===== src/rtl/light_pwm_driver.sv =====
`default_nettype none
// ============================================================================
//  Module   : light_pwm_driver
//  Purpose  : Maps a 0..4 brightness level to a PWM duty, fading linearly
//             between targets with duty updates only on period boundaries.
//  Revision : 1.0 - initial release
// ============================================================================
module light_pwm_driver #(
    parameter int PWM_BITS  = 8,
    parameter int PRESCALE  = 4,
    parameter int FADE_STEP = 16
) (
    input  logic                clk,
    input  logic                rst,
    input  logic                on,
    input  logic [2:0]          level,
    output logic                pwm_out,
    output logic [PWM_BITS-1:0] duty,
    output logic                busy
);

    localparam int PRE_W = (PRESCALE > 1) ? $clog2(PRESCALE) : 1;

    localparam logic [PRE_W-1:0]    C_PRE_LAST = PRE_W'(PRESCALE - 1);
    localparam logic [PWM_BITS-1:0] C_MAX      = '1;
    localparam logic [PWM_BITS-1:0] C_Q1       = {2'b01, {(PWM_BITS-2){1'b0}}};
    localparam logic [PWM_BITS-1:0] C_Q2       = {2'b10, {(PWM_BITS-2){1'b0}}};
    localparam logic [PWM_BITS-1:0] C_Q3       = {2'b11, {(PWM_BITS-2){1'b0}}};
    localparam logic [PWM_BITS:0]   C_STEP     = (PWM_BITS+1)'(FADE_STEP);
    localparam logic [PWM_BITS-1:0] C_STEP_N   = PWM_BITS'(FADE_STEP);

    typedef enum logic [1:0] {
        ST_STEADY = 2'd0,
        ST_UP     = 2'd1,
        ST_DOWN   = 2'd2
    } state_t;

    state_t              state_q,   state_d;
    logic [PRE_W-1:0]    pre_q,     pre_d;
    logic [PWM_BITS-1:0] pwm_cnt_q, pwm_cnt_d;
    logic [PWM_BITS-1:0] target_q,  target_d;
    logic [PWM_BITS-1:0] duty_q,    duty_d;
    logic                pwm_out_q, pwm_out_d;

    logic                tick;
    logic                boundary;
    logic [PWM_BITS:0]   duty_ext;
    logic [PWM_BITS:0]   target_ext;
    logic [PWM_BITS:0]   up_sum;
    logic [PWM_BITS-1:0] up_next;
    logic [PWM_BITS-1:0] down_next;

    // Level to target map; out-of-range levels saturate at full brightness.
    always_comb begin
        target_d = '0;
        if (on) begin
            case (level)
                3'd0:    target_d = '0;
                3'd1:    target_d = C_Q1;
                3'd2:    target_d = C_Q2;
                3'd3:    target_d = C_Q3;
                default: target_d = C_MAX;
            endcase
        end
    end

    always_comb begin
        tick      = (pre_q == C_PRE_LAST);
        pre_d     = tick ? '0 : pre_q + 1'b1;
        pwm_cnt_d = tick ? pwm_cnt_q + 1'b1 : pwm_cnt_q;
        boundary  = tick && (pwm_cnt_q == C_MAX);
    end

    // One extra bit of headroom so the step never wraps before saturating.
    always_comb begin
        duty_ext   = {1'b0, duty_q};
        target_ext = {1'b0, target_q};
        up_sum     = duty_ext + C_STEP;
        up_next    = (up_sum >= target_ext) ? target_q : up_sum[PWM_BITS-1:0];
        down_next  = (duty_ext <= target_ext + C_STEP) ? target_q : duty_q - C_STEP_N;
    end

    always_comb begin
        state_d = state_q;
        duty_d  = duty_q;
        case (state_q)
            ST_STEADY: begin
                if (duty_q < target_q) begin
                    state_d = ST_UP;
                end else if (duty_q > target_q) begin
                    state_d = ST_DOWN;
                end
            end
            ST_UP: begin
                if (duty_q > target_q) begin
                    state_d = ST_DOWN;
                end else if (duty_q == target_q) begin
                    state_d = ST_STEADY;
                end else if (boundary) begin
                    duty_d = up_next;
                    if (up_next == target_q) begin
                        state_d = ST_STEADY;
                    end
                end
            end
            ST_DOWN: begin
                if (duty_q < target_q) begin
                    state_d = ST_UP;
                end else if (duty_q == target_q) begin
                    state_d = ST_STEADY;
                end else if (boundary) begin
                    duty_d = down_next;
                    if (down_next == target_q) begin
                        state_d = ST_STEADY;
                    end
                end
            end
            default: state_d = ST_STEADY;
        endcase
    end

    // Full duty is forced high so the LED does not blink once per period.
    always_comb begin
        pwm_out_d = (duty_q == C_MAX) || (pwm_cnt_q < duty_q);
    end

    always_ff @(posedge clk or negedge rst) begin
        if (!rst) begin
            state_q   <= ST_STEADY;
            pre_q     <= '0;
            pwm_cnt_q <= '0;
            target_q  <= '0;
            duty_q    <= '0;
            pwm_out_q <= 1'b0;
        end else begin
            state_q   <= state_d;
            pre_q     <= pre_d;
            pwm_cnt_q <= pwm_cnt_d;
            target_q  <= target_d;
            duty_q    <= duty_d;
            pwm_out_q <= pwm_out_d;
        end
    end

    assign pwm_out = pwm_out_q;
    assign duty    = duty_q;
    assign busy    = (state_q != ST_STEADY);

endmodule
`default_nettype wire

===== config.mk =====
export PLATFORM = ihp-sg13g2
export DESIGN_NAME = light_pwm_driver
export DESIGN_NICKNAME = d
export VERILOG_FILES = /design/src/rtl/light_pwm_driver.sv
export SDC_FILE = /design/constraint.sdc
export NUM_CORES = 1
export LEC_CHECK = 0
export BUFFER_PORTS_ARGS = -buffer_cell sg13g2_buf_2
export CAP_MARGIN = 20
export CELL_PAD_IN_SITES_DETAIL_PLACEMENT = 1
export CELL_PAD_IN_SITES_GLOBAL_PLACEMENT = 1
export CORE_MARGIN = 24
export CORE_UTILIZATION = 48
export CTS_BUF_LIST = sg13g2_buf_8
export DETAILED_ROUTE_END_ITERATION = 7
export PLACE_DENSITY = 0.86
export SLEW_MARGIN = 20
export SYNTH_ARGS = -nofsm -noshare
export SYNTH_HDL_FRONTEND = slang
export SYNTH_SLANG_ARGS = --single-unit

===== constraint.sdc =====
create_clock -name clk -period 1.7 [get_ports clk]
set_clock_uncertainty 0.15 [all_clocks]
set_input_delay 0.51 -clock clk [delete_from_list [all_inputs] [get_ports clk]]
set_output_delay 0.51 -clock clk [all_outputs]
set_load 0.02 [all_outputs]

---- Word level (Yosys, flattened, before mapping) ----
Index checks and enable logic that the tools add are counted.
word-level totals
  flip-flop bits (word level) ............. 29
  input port bits ......................... 6
  output and inout port bits .............. 10
  logic and storage cells ................. 69
operators by class
  $add $sub $neg .......................... 5
  $lt $le $gt $ge ......................... 5
  equality and inequality tests ........... 22
  mux-type cells .......................... 23
  reductions and logical operators ........ 8
operator list
  operator             number
  $mux 8               9
  $pmux 8 s4           1
  $eq 8x8->1           3
  $mux 2               11
  $add 8x5->9 const B  2
  $eq 8x8->1 const B   2
  $lt 8x8->1           2
  $ne 4x4->1 const B   4
  $pmux 8 s2           1
  $ne 2x2->1 const B   6
  $ge 9x8->1           1
  $le 8x9->1           1
  $add 8x1->8 const B  1
  $gt 8x8->1           1
  $sub 8x5->8 const B  1
  $reduce_and 7->1     1
  $eq 3x2->1 const B   2
  $pmux 2 s3           1
  $reduce_and 5->1     1
  $eq 2x2->1 const B   2
  $reduce_bool 2->1    2
  $eq 3x1->1 const B   1
  $logic_not 3->1      1
  $ne 3x3->1 const B   1
  other kinds (5)      5

---- Depth between registers and ports, before layout ----
Gate-level depths: netlist (run 1).
  word-level depth ........................ 9
  gate-level depth with buffers ........... 9
  mapped depth without buffers ............ 7

---- Worst setup path after synthesis (run 1) ----
Ideal clock, no wire load.
  kind .................................... register to register
  start point ............................. reg duty_q[7] (netlist: duty[7])
  end point ............................... reg duty_q[0] (netlist: duty[0])
  library setup time ...................... 0.123 ns
  arrival time ............................ 1.349 ns
  data required time ...................... 1.427 ns
  setup slack ............................. 0.077 ns
  cell stages (with the launch flop) ...... 10
  buffers on the path ..................... 2
  period minus slack after synthesis ...... 1.623 ns
  path through ............................ dfrbpq_1 > buf_8 > xor2_1 > a221oi_1 > a221oi_1 > mux2_1 > nor3_2 > buf_8 > and2_2 > o21ai_1
between the ends
  word-level cells in the longest chain between the ends .. 7
  elaborated cells on any way between the ends .. 20
  those cells by class .................... add/sub (1); order compare (4); eq/ne (5); mux (9); reduce/logical (1)
ends and longest elaborated chain
  what                    line  RTL
  start, declared         42    logic [PWM_BITS-1:0] duty_q, duty_d;
  start signal, assigned  140   duty_q <= duty_d;
  $add 8x5->9             78    up_sum = duty_ext + C_STEP;
  $ge 9x8->1              79    up_next = (up_sum >= target_ext) ? target_q : up_sum[PWM_BITS-1:0];
  $mux 8                  79
  $mux 8                  99    end else if (boundary) begin
  $mux 8                  97    end else if (duty_q == target_q) begin
  $mux 8                  95    if (duty_q > target_q) begin
  $pmux 8 s2              86    case (state_q)
Several ways; a longest one is shown, not always the timed one. The select of a mux whose other input is x is not followed.
A chain may end at the register's enable or synchronous reset.

---- Worst setup path after layout (run 1) ----
  start point ............................. reg pwm_cnt_q[1]
  end point ............................... reg duty_q[3] (netlist: duty[3])
between the ends
  word-level cells in the longest chain between the ends .. 4
  elaborated cells on any way between the ends .. 5
  those cells by class .................... eq/ne (3); reduce/logical (2)
ends and longest elaborated chain
  what                          line  RTL
  start, declared               40    logic [PWM_BITS-1:0] pwm_cnt_q, pwm_cnt_d;
  start signal, assigned        138   pwm_cnt_q <= pwm_cnt_d;
  $eq 8x8->1 *                  71    boundary = tick && (pwm_cnt_q == C_MAX);
  $logic_and 1x1->1 *           71
  $ne 2x2->1 (no line)          -
  $reduce_and 7->1 (no line) *  -
Mark *: on every way between the ends. The rest lies on a longest branch, timed or not.

==> results_dict.tcl, run 1 <==
set metrics [dict create \
    cts_sinks 24 \
    cts_max_path_buffers 2 \
    drt-vias-per-instance 6.62 \
    die_h_um 124 \
    hold_viol 0 \
    maxSlewHeadroom_pct 90.4 \
    avgRoutedWirePerCell_um 27.4 \
    ios 16 \
    die_x_um 124 \
    vias 1556 \
    cts_buffers 5 \
    worst_hold_path_type "reg2reg" \
    cap_violations 0 \
    drv_fanout 0 \
    irDropWorstVdd_mv 3.00 \
    end_kind "flop" \
    synth_top_area_cell "dfrbpq_1" \
    max_stage_delay_ns 0.21 \
    cpLargestDelayFamily "simple AND/OR/NAND/NOR gates" \
    fmax_mhz 587 \
    critPathSlowestCell "dfrbpq_1" \
    yosysWarnings 1 \
    diodes 0 \
    switching_share_pct 18.5 \
    netlist.area_leader.share_pct 41.9 \
    cts_tree "built" \
    path_cells "and4_1, and3_2, and3_2, nand3_1, nor3_2, buf_1, nand3_1, buf_4, o21ai_1" \
    violations "setup timing" \
    synth_area_leaders "dfrbpq_1 (42%), o21ai_1 (8.4%), a221oi_1 (4.1%)" \
    comb_power_share_pct 11.5 \
    grt_max_degree 9 \
    synthCells 187 \
    start_util_pct 51.2 \
    num_tap_cells 0 \
    fillers 403 \
    cp_num_buf_inv 2 \
    setup_viol 2 \
    grt_pass1_wl_um 10100 \
    antenna_left 0 \
    drive_above_1_share_pct 16.6 \
    yosysSeqAreaShare_pct 41.9 \
    fin_nets 243 \
    tightestPinTransition_ns 0.241 \
    synth.distinct_cells 33 \
    grt_setup_unrepaired "true" \
    grt_usage_pct 5.73 \
    critPathMaxFanout 5 \
    drt_pass1_iterations 4 \
    clock_latency_ns 0.14 \
    rows 19 \
    ctsHoldBuffers 0 \
    drt_wl_total_um 6440 \
    routabilityCongestion 0.498 \
    drt-initial-drc-count 150 \
    path_clk_slew_ns 0.03 \
    power.density_nw_per_um2 404 \
    drc 0 \
    cts_root_buf "buf_8" \
    die-area_sq_um 15500 \
    power.total_uw 1310 \
    areaGrowthSynthToFinish_pct 15.5 \
    intPower_uw 1070 \
    tns_ns -0.00486 \
    ys.flop_type "dfrbpq_1" \
    finalCritPeriodShare_pct 100 \
    syn_area_sq_um 2810 \
    startpoint_type "flop" \
    grt_pass1_vias 1513 \
    htreeDepth 2 \
    drv_slew 0 \
    min_period_ns 1.70 \
    syn_area_per_cell_sq_um 15.0 \
    hpwlAfterDp_um 4920 \
    required_ns 1.56 \
    core_sq_um 5480 \
    critPathArrivalTime_ns 1.56 \
    ys_seq_elements 24 \
    setup_ws_ns -0.00383 \
    clkPwrFrac_pct 27.0 \
    sequentialPowerShare_pct 61.4 \
    syn_nets 193 \
    antenna_found_initial 0 \
    grt.overflow.total 0 \
    io_buffers 15 \
    status "finished with violations" \
    power.switching_uw 243 \
    crit_type "reg2reg" \
    leakagePower_uw 0.127 \
]
## path summary, 6_finish.rpt
path / startpoint / endpoint / slack [ns] / depth (start not counted)
worst min register to register: pwm_cnt_q[1] / pwm_cnt_q[1] / 0.16 / 1
worst max-delay path: pwm_cnt_q[1] / duty[3] / -0.004 / 9
worst min-delay path: pwm_cnt_q[1] / pwm_cnt_q[1] / 0.16 / 1
worst max register to register: pwm_cnt_q[1] / duty[3] / -0.004 / 9
max in group asynchronous: rst / state_q[0] / 0.63 / 2
min in group asynchronous: rst / pre_q[0] / 0.46 / 1
## cell type report
cell class,count,area (sq um),area share [%]
clock buffers,5,118,3.64
multi-input cells,138,1420,43.8
inverters,18,102,3.13
repair buffers,50,419,12.9
flip-flops and latches,24,1180,36.5
## registers in the layout (all words and copies together) (netlist names)
name,cells
pwm_out,1
pre_q,2
state_q,2
target_q,3
pwm_cnt_q,8
duty,8
## synth_stat cells, types with 2 or more instances
cell type  instances
inv_1             16
and2_1             6
buf_8              3
xor2_1             4
inv_2              2
nand4_1            5
a22oi_1            4
nand2_1           15
nand2b_1          10
nor3_1             3
mux2_1             2
a221oi_1           8
or2_1              4
a21oi_1            5
and3_2             2
a21o_1             4
nor2_1             7
nand3_1           10
xnor2_1            8
buf_2              3
dfrbpq_1          24
o21ai_1           26
nor2b_1            4
nor4_1             3
## repair_timing
| action | in CTS | in global routing |
|---|---|---|
| setup buffers | 3 | 7 |
| pin swaps | 3 | 9 |
| resized for setup | 2 | 8 |
| setup endpoints to repair | 7 | 9 |
## cell usage in the layout, fill, tap and decap left out, drive strengths merged, types with 7 or more instances in the layout
cell / instances
and2: 7
dfrbpq: 24
nand2b: 10
inv: 18
o21ai: 26
nor2: 7
a221oi: 8
buf: 55
nand3: 10
nand2: 15
xnor2: 8
## routing by layer
metal,up-vias,wire length (um),global-route usage (%)
Metal5,-,0,0
Metal4,0,432,0.415
Metal3,58,2460,7.68
Metal2,720,3550,15.9
Metal1,778,-,-
## power groups by stage
stage	Combinational, uW	Sequential [uW]	Clock, uW
2_1_floorplan	94.0	804	0
3_3_place_gp	131	806	0
3_5_place_dp	143	809	0
4_1_cts	145	803	363
5_1_grt	166	806	386
6_report	151	804	354
## through the flow
| stage | hold WS, ns | utilization [%] | cells | instance area, sq um | setup slack, ns |
|---|---|---|---|---|---|
| after floorplan | 0.118 | - | 187 | 2810 | 0.0773 |
| after global placement | 0.133 | 55.1 | 221 | 3020 | 0.0227 |
| after detailed placement | 0.142 | 55.1 | 221 | 3020 | -0.0667 |
| after CTS | 0.153 | 57.7 | 229 | 3160 | -0.00617 |
| after global routing | 0.165 | 59.2 | 235 | 3240 | -0.106 |
| final | 0.155 | 59.2 | 235 | 3240 | -0.00383 |
## cells by family (layout without fill, tap and decap cells)
kind of cell	Yosys count	in the layout	synth area share (%)
xor+xnor	12	12	6.21
buf+inv	25	73	7.63
mux	2	2	1.29
compound gates	47	47	17.5
simple gates	77	77	25.5
flops	24	24	41.9
## worst register-to-register path: stages (launching register included)
cell	delay, ns
dfrbpq_1	0.21
and4_1	0.19
and3_2	0.17
and3_2	0.17
nand3_1	0.12
nor3_2	0.21
buf_1	0.12
nand3_1	0.09
buf_4	0.11
o21ai_1	0.04
No activity file was read; power rests on OpenSTA's default activity.
==> run 2, diff against run 1 <==
--- a/config.mk
+++ b/config.mk
@@ -9,6 +9,7 @@
 export CAP_MARGIN = 20
 export CELL_PAD_IN_SITES_DETAIL_PLACEMENT = 1
 export CELL_PAD_IN_SITES_GLOBAL_PLACEMENT = 1
+export CORE_ASPECT_RATIO = 0.75
 export CORE_MARGIN = 24
 export CORE_UTILIZATION = 48
 export CTS_BUF_LIST = sg13g2_buf_8
==> results_dict.tcl, run 2 (synthesis gave the netlist of run 1 again) <==
set metrics [dict create \
    worst_hold_path_type "reg2reg" \
    clock_latency_ns 0.14 \
    routabilityCongestion 0.498 \
    grt_pass1_vias 1627 \
    final_area_sq_um 3430 \
    gr-max-usage-layer "Metal2" \
    cts_max_path_buffers 2 \
    drt-vias-per-instance 6.98 \
    crit_type "reg2reg" \
    path_cells "or3_2, a221oi_1, a221oi_1, mux2_1, nor3_2, buf_2, buf_2, nand2b_1, nand3_1" \
    ios 16 \
    required_ns 1.55 \
    power.total_uw 1340 \
    place_inst 221 \
    status "finished with violations" \
    cts_root_buf "buf_8" \
    maxSlewHeadroom_pct 88.2 \
    drv_fanout 0 \
    cts_sinks 24 \
    grt.overflow.total 0 \
    drt-initial-drc-count 184 \
    setup_ws_ns -0.141 \
    die_h_um 114 \
    power.density_nw_per_um2 391 \
    fin_nets 262 \
    cap_violations 0 \
    grt_max_degree 9 \
    cts_tree "built" \
    cpLargestDelayFamily "simple AND/OR/NAND/NOR gates" \
    critPathArrivalTime_ns 1.69 \
    cts_buffers 5 \
    vias 1773 \
    critPathMaxFanout 4 \
    end_kind "flop" \
    irDropWorstVdd_mv 3.15 \
    htreeDepth 2 \
    antenna_found_initial 0 \
    post-place-ws_ns -0.105 \
    grt_util_metal4_pct 0.364 \
    hpwlAfterDp_um 5280 \
    grt_usage_pct 6.70 \
    die-area_sq_um 15600 \
    drive_above_1_share_pct 23.2 \
    max_stage_delay_ns 0.20 \
    finalCritPeriodShare_pct 108 \
    areaGrowthSynthToFinish_pct 22.4 \
    avgRoutedWirePerCell_um 32.9 \
    path_clk_slew_ns 0.03 \
    fmax_mhz 543 \
    core_sq_um 5310 \
    min_period_ns 1.84 \
    finalHoldWorstSlack_ns 0.155 \
    drt_pass1_iterations 4 \
    use_metal2_pct 17.5 \
    drv_slew 0 \
    ctsHoldBuffers 0 \
    drc 0 \
    die_x_um 136 \
    grt_util_metal3_pct 9.93 \
    rows 16 \
    seq_area_sq_um 1190 \
    start_util_pct 52.8 \
    io_buffers 15 \
    placed_area_sq_um 3020 \
    grt_setup_unrepaired "true" \
    layoutNonFillerInstCount 254 \
    layout_common_cells "buf_1 (39), buf_2 (28), o21ai_1 (26)" \
    tightestPinTransition_ns 0.296 \
    setup_viol 8 \
    multiInputGateArea_sq_um 1450 \
    critPathSlowestCell "dfrbpq_2" \
    drt_wl_total_um 8370 \
    fillers 366 \
    startpoint_type "flop" \
    hold_viol 0 \
    antenna_left 0 \
    violations "setup timing" \
    cp_num_buf_inv 2 \
    grt_pass1_wl_um 11400 \
    diodes 0 \
    layout_commonest_cell "buf_1" \
    num_tap_cells 0 \
    leakagePower_uw 0.110 \
]
[run 2: cell types whose count changed in the layout (fill, tap and decap cells not counted), sizes merged]
cell	delta
buf	+19
[run 2: final cells by class]
type	count	area share, %
Inverter	18	2.96
Sequential cell	24	34.7
Multi-Input combinational cell	138	42.2
Clock buffer	5	3.43
Timing Repair Buffer	69	16.7
[run 2: per-layer routing]
metal,vias to the layer above,wire (um),part of all wire (%)
Metal5,-,38,0.45
Metal4,5,1170,14
Metal3,139,3350,40
Metal2,822,3810,46
Metal1,807,-,-
[run 2: worst paths after layout]
kind,from,end,slack [ns],cells after the start
worst max-delay path,duty[4],duty[4],-0.14,9
worst min-delay path,pre_q[1],pre_q[1],0.15,1
worst max register to register,duty[4],duty[4],-0.14,9
worst min register to register,pre_q[1],pre_q[1],0.15,1
max in group asynchronous,rst,state_q[0],0.64,2
min in group asynchronous,rst,duty[4],0.47,1
[run 2: per-stage QoR]
step	util, %	setup TNS, ns
after floorplan	-	0
after global placement	56.9	0
after detailed placement	56.9	-0.354
after CTS	62.0	-0.0322
after global routing	64.7	-1.14
final	64.7	-0.532
[run 2: repair_timing]
| item | 4_1_cts | 5_1_grt |
|---|---|---|
| pin swaps | 8 | 15 |
| resized for setup | 11 | 14 |
| endpoints found under the setup margin | 8 | 10 |
| gates cloned | 0 | 0 |
| hold endpoints to repair | 0 | 0 |
| setup buffers | 16 | 14 |
[run 2: power by group]
group	switching (uW)	internal, uW
clock	146	217
sequential	21.6	784
combinational	94.0	79.5
==> run 3, diff against run 2 <==
--- a/config.mk
+++ b/config.mk
@@ -15,6 +15,7 @@
 export CTS_BUF_LIST = sg13g2_buf_8
 export DETAILED_ROUTE_END_ITERATION = 7
 export PLACE_DENSITY = 0.86
+export SETUP_SLACK_MARGIN = 0.02
 export SLEW_MARGIN = 20
 export SYNTH_ARGS = -nofsm -noshare
 export SYNTH_HDL_FRONTEND = slang
==> results_dict.tcl, run 3 (synthesis gave the netlist of run 1 again) <==
set metrics [dict create \
    crit_type "reg2reg" \
    avgRoutedWirePerCell_um 30.4 \
    required_ns 1.55 \
    grt_pass1_wl_um 11500 \
    cts_buffers 5 \
    clock_latency_ns 0.14 \
    hpwlAfterDp_um 5280 \
    drc 0 \
    path_clk_slew_ns 0.03 \
    maxSlewHeadroom_pct 89.7 \
    leakagePower_uw 0.109 \
    drv_slew 0 \
    core_sq_um 5310 \
    fin_nets 260 \
    cap_violations 0 \
    ctsHoldBuffers 0 \
    end_kind "flop" \
    hold_end "pre_q[1]" \
    fillers 372 \
    fmax_mhz 568 \
    r2r_start "duty[7]" \
    rrSetupSlack_ns -0.06 \
    rows 16 \
    critPathArrivalTime_ns 1.61 \
    drt-initial-drc-count 108 \
    power.density_nw_per_um2 388 \
    io_buffers 15 \
    finalCritPeriodShare_pct 103 \
    antenna_left 0 \
    grt_setup_unrepaired "true" \
    num_tap_cells 0 \
    cts_sinks 24 \
    areaGrowthSynthToFinish_pct 22.0 \
    status "finished with violations" \
    start_util_pct 52.8 \
    drt-vias-per-instance 6.69 \
    grt_pass1_vias 1676 \
    hold_viol 0 \
    reg2reg_depth 9 \
    holdPathStages 1 \
    finalHoldWorstSlack_ns 0.147 \
    irDropWorstVdd_mv 2.92 \
    holdCritStartpoint "pre_q[1]" \
    routabilityCongestion 0.498 \
    drv_fanout 0 \
    critPathMaxFanout 5 \
    drt_wl_total_um 7660 \
    worst_hold_path_type "reg2reg" \
    startpoint_type "flop" \
    ios 16 \
    drive_above_1_share_pct 23.4 \
    violations "setup timing" \
    min_period_ns 1.76 \
    grt_max_degree 9 \
    setup_viol 8 \
    die-area_sq_um 15600 \
    tightestPinTransition_ns 0.259 \
    power.total_uw 1330 \
    setup_ws_ns -0.0593 \
    diodes 0 \
    die_h_um 114 \
    grt_usage_pct 6.73 \
    drt_pass1_iterations 4 \
    cts_tree "built" \
    reg2reg_to "duty[3]" \
    layout_commonest_cell "buf_1" \
    final_core_util_pct 64.4 \
    antenna_found_initial 0 \
    die_x_um 136 \
    htreeDepth 2 \
    layout_common_cells "buf_1 (38), o21ai_1 (26), buf_2 (26)" \
    vias 1685 \
    cts_root_buf "buf_8" \
    cts_max_path_buffers 2 \
    grt.overflow.total 0 \
]
-- run 3: changes by cell type in the layout (fill, tap and decap cells not counted), sizes merged --
cell,change
buf,-2
-- run 3: layout make-up --
cell class	count	area [sq um]	area share, %
Multi-Input combinational cell	138	1460	42.5
Sequential cell	24	1190	34.9
Timing Repair Buffer	67	555	16.2
Clock buffer	5	118	3.44
Inverter	18	102	2.97
-- run 3: worst max-delay path by stage --
| stage | from | endpoint | slack [ns] | cells past startpoint |
|---|---|---|---|---|
| after floorplan | duty[7] | duty[0] | 0.08 | 9 |
| after global placement | pwm_cnt_q[1] | duty[5] | 0.03 | 8 |
| after global routing | duty[7] | duty[7] | -0.16 | 9 |
| after CTS | duty[4] | state_q[1] | 0.009 | 11 |
| final | duty[7] | duty[3] | -0.06 | 9 |
| after detailed placement | target_q[5] | duty[5] | -0.10 | 9 |
-- run 3: repair_timing --
| item | CTS | global route |
|---|---|---|
| resized for setup | 11 | 16 |
| setup buffers | 17 | 12 |
| pin swaps | 8 | 13 |
| setup endpoints to repair | 8 | 10 |
-- run 3: critical path: stages (launching register included) --
cell      delay [ns]
dfrbpq_2        0.22
xor2_1          0.14
a221oi_1        0.08
a221oi_1        0.26
mux2_1          0.22
nor3_2          0.15
buf_2           0.13
nand3_1         0.09
buf_4           0.11
o21ai_1         0.05
-- run 3: power breakdown --
group	internal [uW]	switching (uW)
registers	784	23.0
clock network	217	138
logic	75.8	89.8
total	1080	251
-- run 3: per-layer routing --
layer	up-vias	wire length (um)	track usage, %
Metal1	802	-	-
Metal2	760	3710	17.4
Metal3	123	3130	10.0
Metal4	0	811	0.455
Metal5	-	0	0
-- run 3: through the flow --
stage | cell area, sq um | setup WS, ns | setup TNS (ns) | std cells
after floorplan | 2810 | 0.0773 | 0 | 187
after global placement | 3020 | 0.0316 | 0 | 221
after detailed placement | 3020 | -0.105 | -0.354 | 221
after CTS | 3300 | 0.00854 | 0 | 243
after global routing | 3420 | -0.157 | -1.10 | 252
final | 3420 | -0.0593 | -0.299 | 252
